`src/rtl/cdr_loop_filter.sv`:
```
// Digital loop filter for the CDR. It integrates Alexander phase-detector votes
// and steps a modulo-N sampling-phase index when a vote threshold is crossed.
module cdr_loop_filter #(
    parameter int unsigned THRESH   = 8,
    parameter int unsigned ACC_W    = 5,
    parameter int unsigned HOLDOFF  = 4,
    parameter int unsigned LOCK_CNT = 32,
    parameter int unsigned N_PHASES = 16,
    parameter int unsigned PH_W     = 4
) (
    input  logic            i_clk,
    input  logic            i_rst,
    input  logic            i_enable,
    input  logic            i_pd_valid,
    input  logic            i_T,
    input  logic            i_E,
    output logic            o_up,
    output logic            o_dn,
    output logic [PH_W-1:0] o_phase_sel,
    output logic            o_lock
);

    localparam int unsigned HOLD_W = (HOLDOFF > 0) ? $clog2(HOLDOFF + 1) : 1;
    localparam int unsigned LOCK_W = $clog2(LOCK_CNT + 1);
    localparam int unsigned SUM_W  = ACC_W + 1;

    localparam logic signed [SUM_W-1:0]  THR_P    = SUM_W'(THRESH);
    localparam logic signed [SUM_W-1:0]  THR_N    = -THR_P;
    localparam logic        [HOLD_W-1:0] HOLD_INI = HOLD_W'(HOLDOFF);
    localparam logic        [LOCK_W-1:0] LOCK_MAX = LOCK_W'(LOCK_CNT);
    localparam logic        [PH_W-1:0]   PH_MAX   = PH_W'(N_PHASES - 1);

    typedef enum logic [1:0] {
        IDLE  = 2'd0,
        TRACK = 2'd1,
        HOLD  = 2'd2
    } state_t;

    state_t                    state;
    state_t                    state_next;
    logic signed [ACC_W-1:0]   acc;
    logic signed [ACC_W-1:0]   acc_next;
    logic signed [SUM_W-1:0]   acc_ext;
    logic signed [SUM_W-1:0]   vote;
    logic signed [SUM_W-1:0]   acc_sum;
    logic        [HOLD_W-1:0]  hold_cnt;
    logic        [HOLD_W-1:0]  hold_next;
    logic        [LOCK_W-1:0]  lock_cnt;
    logic        [LOCK_W-1:0]  lock_next;
    logic        [LOCK_W-1:0]  lock_sat;
    logic        [PH_W-1:0]    phase_next;
    logic        [PH_W-1:0]    phase_inc;
    logic        [PH_W-1:0]    phase_dec;
    logic                      up_next;
    logic                      dn_next;
    logic                      lock_out_next;

    // State and all registered outputs
    always_ff @(posedge i_clk or negedge i_rst) begin
        if (!i_rst) begin
            state       <= IDLE;
            acc         <= '0;
            hold_cnt    <= '0;
            lock_cnt    <= '0;
            o_up        <= 1'b0;
            o_dn        <= 1'b0;
            o_phase_sel <= '0;
            o_lock      <= 1'b0;
        end else begin
            state       <= state_next;
            acc         <= acc_next;
            hold_cnt    <= hold_next;
            lock_cnt    <= lock_next;
            o_up        <= up_next;
            o_dn        <= dn_next;
            o_phase_sel <= phase_next;
            o_lock      <= lock_out_next;
        end
    end

    // Next-state, vote integration, phase stepping and lock tracking
    always_comb begin
        state_next = state;
        acc_next   = acc;
        hold_next  = hold_cnt;
        lock_next  = lock_cnt;
        phase_next = o_phase_sel;
        up_next    = 1'b0;
        dn_next    = 1'b0;

        // Early = +1, late = -1, no transition = 0
        vote     = i_T ? (i_E ? SUM_W'(1) : -SUM_W'(1)) : '0;
        acc_ext  = {acc[ACC_W-1], acc};
        acc_sum  = acc_ext + vote;
        lock_sat = (lock_cnt == LOCK_MAX) ? lock_cnt : lock_cnt + LOCK_W'(1);

        phase_inc = (o_phase_sel == PH_MAX) ? '0 : o_phase_sel + PH_W'(1);
        phase_dec = (o_phase_sel == '0) ? PH_MAX : o_phase_sel - PH_W'(1);

        if (!i_enable) begin
            // Opening the loop drops any pending correction and all history
            state_next = IDLE;
            acc_next   = '0;
            hold_next  = '0;
            lock_next  = '0;
        end else begin
            case (state)
                IDLE: begin
                    acc_next   = '0;
                    state_next = TRACK;
                end
                TRACK: begin
                    if (i_pd_valid) begin
                        lock_next = lock_sat;
                        if (acc_sum >= THR_P) begin
                            up_next    = 1'b1;
                            phase_next = phase_inc;
                            acc_next   = '0;
                            lock_next  = '0;
                            hold_next  = HOLD_INI;
                            if (HOLDOFF > 0) state_next = HOLD;
                        end else if (acc_sum <= THR_N) begin
                            dn_next    = 1'b1;
                            phase_next = phase_dec;
                            acc_next   = '0;
                            lock_next  = '0;
                            hold_next  = HOLD_INI;
                            if (HOLDOFF > 0) state_next = HOLD;
                        end else begin
                            acc_next = acc_sum[ACC_W-1:0];
                        end
                    end
                end
                HOLD: begin
                    // Votes are discarded while the loop settles
                    if (i_pd_valid) begin
                        lock_next = lock_sat;
                        if (hold_cnt <= HOLD_W'(1)) begin
                            hold_next  = '0;
                            state_next = TRACK;
                        end else begin
                            hold_next = hold_cnt - HOLD_W'(1);
                        end
                    end
                end
                default: begin
                    state_next = IDLE;
                    acc_next   = '0;
                    hold_next  = '0;
                    lock_next  = '0;
                end
            endcase
        end

        lock_out_next = (lock_next == LOCK_MAX);
    end

endmodule

```
`config.mk`:
```
export PLATFORM = ihp-sg13g2
export DESIGN_NAME = cdr_loop_filter
export DESIGN_NICKNAME = d
export VERILOG_FILES = /design/src/rtl/cdr_loop_filter.sv
export SDC_FILE = /design/constraint.sdc
export NUM_CORES = 1
export LEC_CHECK = 0
export ABC_AREA = 1
export BUFFER_PORTS_ARGS = -buffer_cell sg13g2_buf_2
export CELL_PAD_IN_SITES_DETAIL_PLACEMENT = 1
export CELL_PAD_IN_SITES_GLOBAL_PLACEMENT = 1
export CORE_MARGIN = 20
export CORE_UTILIZATION = 45
export DETAILED_ROUTE_END_ITERATION = 7
export PLACE_DENSITY_LB_ADDON = 0.1
export SYNTH_ARGS = -nofsm -noshare
export SYNTH_HDL_FRONTEND = slang
export SYNTH_SLANG_ARGS = --single-unit
```
`constraint.sdc`:
```
create_clock -name i_clk -period 1.6 [get_ports i_clk]
set_clock_uncertainty 0.05 [all_clocks]
set_input_delay 0 -clock i_clk [delete_from_list [all_inputs] [get_ports i_clk]]
set_output_delay 0 -clock i_clk [all_outputs]
set_load 0.005 [all_outputs]
```
Yosys cells after proc, flatten, opt, wreduce, memory -nomap -nowiden
Index checks and enable logic that the tools add are counted.
- order comparisons: 3
- mux-type cells: 41
- equal/unequal tests: 11
- reduce and logical (&&, ||, !) cells: 7
- add/subtract/negate cells: 5
- operators by type and width (cell ; number):
    6-bit 2-to-1 mux ; 8
    5-bit 2-to-1 mux ; 4
    3-bit 2-to-1 mux ; 6
    6-bit one-hot mux with 3 select lines ; 1
    4-bit 2-to-1 mux ; 4
    6-bit equality test, second input constant ; 2
    2-bit 2-to-1 mux ; 6
    4-bit AND reduction ; 3
    5-bit one-hot mux with 2 select lines ; 1
    1-bit 2-to-1 mux ; 9
    3-bit inequality test, second input constant ; 3
    3-bit one-hot mux with 3 select lines ; 1
    5-bit by 6-bit adder with 6-bit output ; 1
    6-bit by 1-bit adder with 6-bit output, second input constant ; 1
    6-bit by 5-bit >= comparator with 1-bit output, second input constant ; 1
    6-bit by 4-bit less-or-equal comparator with 1-bit output, second input constant ; 1
    2-bit one-hot mux with 3 select lines ; 1
    4-bit by 1-bit adder with 4-bit output, second input constant ; 1
    4-bit equality test, second input constant ; 1
    4-bit logical NOT ; 1
    2-bit inequality test, second input constant ; 2
    4-bit inequality test, second input constant ; 1
    4-bit by 1-bit subtractor with 4-bit output, second input constant ; 1
    3-bit by 1-bit less-or-equal comparator with 1-bit output, second input constant ; 1
    other kinds (6) ; 6
- flip-flop bits (word level): 23
- logic and storage cells: 75
- output and inout bits: 7

Longest topological paths before layout
- depth after elaboration: 10
- gate-level depth with buffers: 18
- depth with buffers taken out: 18

Least setup slack after synthesis
OpenSTA, ideal clock, no wires.
- path kind: reg2reg
- start: register acc[2]
- end: register hold_cnt[0]
- cell stages (with the launch flop): 12
- clock period less this slack: 1.242 ns
- buffers on the path: 0
- arrival time: 1.064 ns
- required time: 1.422 ns
- slack: 0.358 ns
- cell sequence: dfrbpq_1 inv_1 xnor2_1 xnor2_1 nand3_1 nand2_2 nand2_2 nand3_1 nand2_2 nor2_2 nand3_1 o21ai_1
- cells in the longest elaborated chain, start to end: 6
- ends and longest elaborated chain (item ; line ; source):
    start, declared ; 41 ; logic signed [ACC_W-1:0] acc;
    start signal, assigned ; 71 ; acc <= acc_next;
    5-bit by 6-bit adder with 6-bit output * ; 94 ; acc_sum = acc_ext + vote;
    6-bit by 5-bit >= comparator with 1-bit output ; 115 ; if (acc_sum >= THR_P) begin
    3-bit 2-to-1 mux ; 115 ;
    3-bit 2-to-1 mux ; 113 ; if (i_pd_valid) begin
    3-bit one-hot mux with 3 select lines ; 107 ; case (state)
    3-bit 2-to-1 mux ; 100 ; if (!i_enable) begin
    end signal, assigned ; 72 ; hold_cnt <= hold_next;
    end, declared ; 46 ; logic [HOLD_W-1:0] hold_cnt;
Mark *: on every way between the ends. The rest lies on a longest branch, timed or not. The select of a mux whose other input is x is not followed.
A chain may end at the register's enable or synchronous reset.

Worst setup path after layout
Same ends and word-level chain as after synthesis.

==> impl_metrics.csv <==
group,metric,value,unit
outcome,status,"finished, final reports clean",
sta,setup_viol,0,
grt,use_metal3,8.23,%
grt,grt_pass1_vias,1305,
sta,maxSlewViolCount,0,
critical_path,cp.arrival,1.47,ns
clock_tree,cts_root_buffer,"buf_4",
pwr,ir_worst_vdd,4920,uV
sta,period_minus_slack,1.45,ns
critical_path,cp-end-kind,"flop",
critical_path,critical_path.top_delay_family,"simple AND/OR/NAND/NOR gates",
logic_synthesis,yosysTopAreaCell,"dfrbpq_1",
detailed_routing,vias,1240,
clock_tree,clk_pin_slew,0.04,ns
critical_path,critPathMaxStageDelay,0.17,ns
grt,grt_max_degree,9,
sta,post-route-period-util,90.9,%
cells_and_area,nNetsFinal,223,
clock_tree,cts_made_buffers,5,
detailed_routing,drc,0,
floorplan,num_rows,19,
cells_and_area,layout_commonest_cell,"nand2_1",
critical_path,cp_slowest_cell,"dfrbpq_1",
sta,fanout_violations,0,
floorplan,die_x,115,um
floorplan,core-area,0.00534,mm^2
logic_synthesis,syn_inst,190,
critical_path,cp.required,1.61,ns
grt,gr-total-overflow,0,
hold_path,whs_path_depth,4,
logic_synthesis,yosysTopAreaCellShare,42.8,%
hold_path,hold_path.class,"input port to flop",
critical_path,endpoint,"hold_cnt[0]",
sta,tns,0,ns
pwr,p_per_area,595,mW/mm^2
critical_path,timing.rr.start,"acc[2]",
sta,max_slew_margin,86.0,%
detailed_routing,wl_metal4,18,um
grt,top_usage_layer,"Metal2",
cells_and_area,antenna_cells,0,
detailed_routing,wire_per_inst,21.2,um
sta,max_slew.worst_pin.slew,0.352,ns
sta,grt_setup_unrepaired,"false",
floorplan,ios,13,
clock_tree,clk_latency,0.19,ns
logic_synthesis,yosysWarnings,1,
critical_path,path_depth,12,
grt,grt_pass1_wl,7.64,mm
logic_synthesis,syn_area_per_cell,13.2,um^2
grt,grt_use_metal4,0,%
logic_synthesis,ys_seq_area_share,42.8,%
detailed_routing,wirelength,4.60,mm
detailed_routing,wl_metal2,2.58,mm
detailed_routing,routed-wl-metal3,2.00,mm
logic_synthesis,ys_types,21,
cells_and_area,drive_above_1_share,15.7,%
cells_and_area,fill_cells,392,
pwr,leakagePower,148,nW
critical_path,worst_setup_path_start_kind,"flop",
detailed_routing,drtIter0Drc,40,
clock_tree,cts_tree,"built",
critical_path,critPathMaxFanout,6,
placement,dp_hpwl,3.71,mm
sta,finalHoldViolCount,0,
clock_tree,cts_sinks,22,
detailed_routing,first_pass_iters,4,
floorplan,die_height,115,um
sta,max_freq,688,MHz
critical_path,r2r_end,"hold_cnt[0]",
critical_path,rrSetupSlack,0.15,ns
floorplan,die-area,0.0132,mm^2
clock_tree,cts_max_level,2,
detailed_routing,vias_per_cell,5.71,
critical_path,cp-startpoint,"acc[2]",
cells_and_area,final_core_util,52.2,%
clock_tree,clockBufferDepth,2,
placement,io_buffer_count,12,
floorplan,start_util,47.1,%
hold_path,hp-start,"i_T",
cells_and_area,areaGrowthSynthToFinish,10.7,%
critical_path,critical_path_buf_inv_count,2,
grt,grt_usage,5.32,%
job,max_cap_violations,0,
logic_synthesis,synth_area,0.00252,mm^2
logic_synthesis,mappedNetlistNets,196,
clock_tree,post_cts_resized,0,
logic_synthesis,synth_area_leaders,"dfrbpq_1, nand2_1, xnor2_1, inv_1, nor2_1",
grt,grt_util_metal2,13.7,%
placement,gp_congestion,0.464,
detailed_routing,ant_nets,0,
logic_synthesis,synth_seq_cells,22,
grt,antenna_found_initial,0,
critical_path,worst-setup-path-type,"flop to flop",
critical_path,ff2ff_path_depth,12,
floorplan,nWellTaps,0,
critical_path,path_cells,"inv_1, xnor2_1, buf_2, xnor2_1, nand3_1, nand2_2, nand2_2, nand3_1, nand2_2, nor2_2, nand3_1, o21ai_1",
cells_and_area,final_cell_mix,"nand2_1, inv_1, dfrbpq_1",
## worst min-delay path by stage
| stage | endpoint | slack (ns) |
|---|---|---|
| 2_1_floorplan | lock_cnt[2] | 0.04 |
| 5_1_grt | acc[0] | 0.05 |
| 3_3_place_gp | lock_cnt[2] | 0.17 |
| 4_1_cts | lock_cnt[4] | 0.004 |
| 3_5_place_dp | o_up | 0.17 |
| 6_report | acc[0] | 0.03 |
## state kept, by name, indices dropped and copies added (netlist names)
name / cells
o_up: 1
o_lock: 1
hold_cnt: 3
state: 2
lock_cnt: 6
acc: 4
o_phase_sel: 4
o_dn: 1
## worst register-to-register path: cells and delay by family (launching register included)
family	cells	stage delay (ns)
AO/OA/AOI/OAI	1	0.05
XOR/XNOR	2	0.22
buffers and inverters	2	0.18
flip-flops	1	0.17
AND/OR/NAND/NOR	7	0.66
## synthesized netlist by cell type (all sizes together)
master,number
nor2b,3
a22oi,4
or2,1
nand2b,1
inv,30
nor2,25
nand3,9
and2,2
a21oi,10
xor2,3
nand2,48
nand3b,2
dfrbpq,22
nor3,3
o21ai,16
xnor2,11
## routing by layer
metal	up-vias	share of wire (%)
Metal2	564	56
Metal5	-	0
Metal1	672	-
Metal3	4	43
Metal4	0	0.39
## power breakdown
group	total, mW	internal, mW	switching [mW]
Clock	0.239	0.119	0.120
Sequential	0.949	0.894	0.0549
Combinational	0.470	0.172	0.298
Total	1.66	1.19	0.473
## area by class of cell
| type | count | area, um^2 | area share [%] |
|---|---|---|---|
| inverters | 30 | 165 | 5.92 |
| repair buffers | 20 | 187 | 6.71 |
| multi-input cells | 138 | 1270 | 45.7 |
| clock inverters | 2 | 10.9 | 0.391 |
| clock buffers | 5 | 72.6 | 2.60 |
| flip-flops and latches | 22 | 1080 | 38.7 |
## kinds of logic (layout without fill, tap and decap cells)
family          Yosys count  count (layout)  share of synthesized area [%]
buf+inv                  30              57                           6.56
simple gates             94              94                           31.2
flops                    22              22                           42.8
compound gates           30              30                           11.3
xor+xnor                 14              14                           8.08
## through the flow
step                      power, mW  area, um^2  hold slack (ns)  std cells  worst slack (ns)
final                          1.66        2790           0.0344        217             0.146
after CTS                      1.67        2760          0.00399        215             0.103
after floorplan                1.27        2520           0.0447        190             0.358
after detailed placement       1.42        2660            0.173        207             0.121
after global routing           1.77        2790           0.0477        217           0.00642
after global placement         1.40        2660            0.170        207             0.218
## repair_timing
item	4_1_cts	5_1_grt
hold buffers	1	1
endpoints found under the setup margin	0	7
hold endpoints to repair	4	1
setup buffers	0	1
Note: power is estimated with default switching activity, not from simulation.
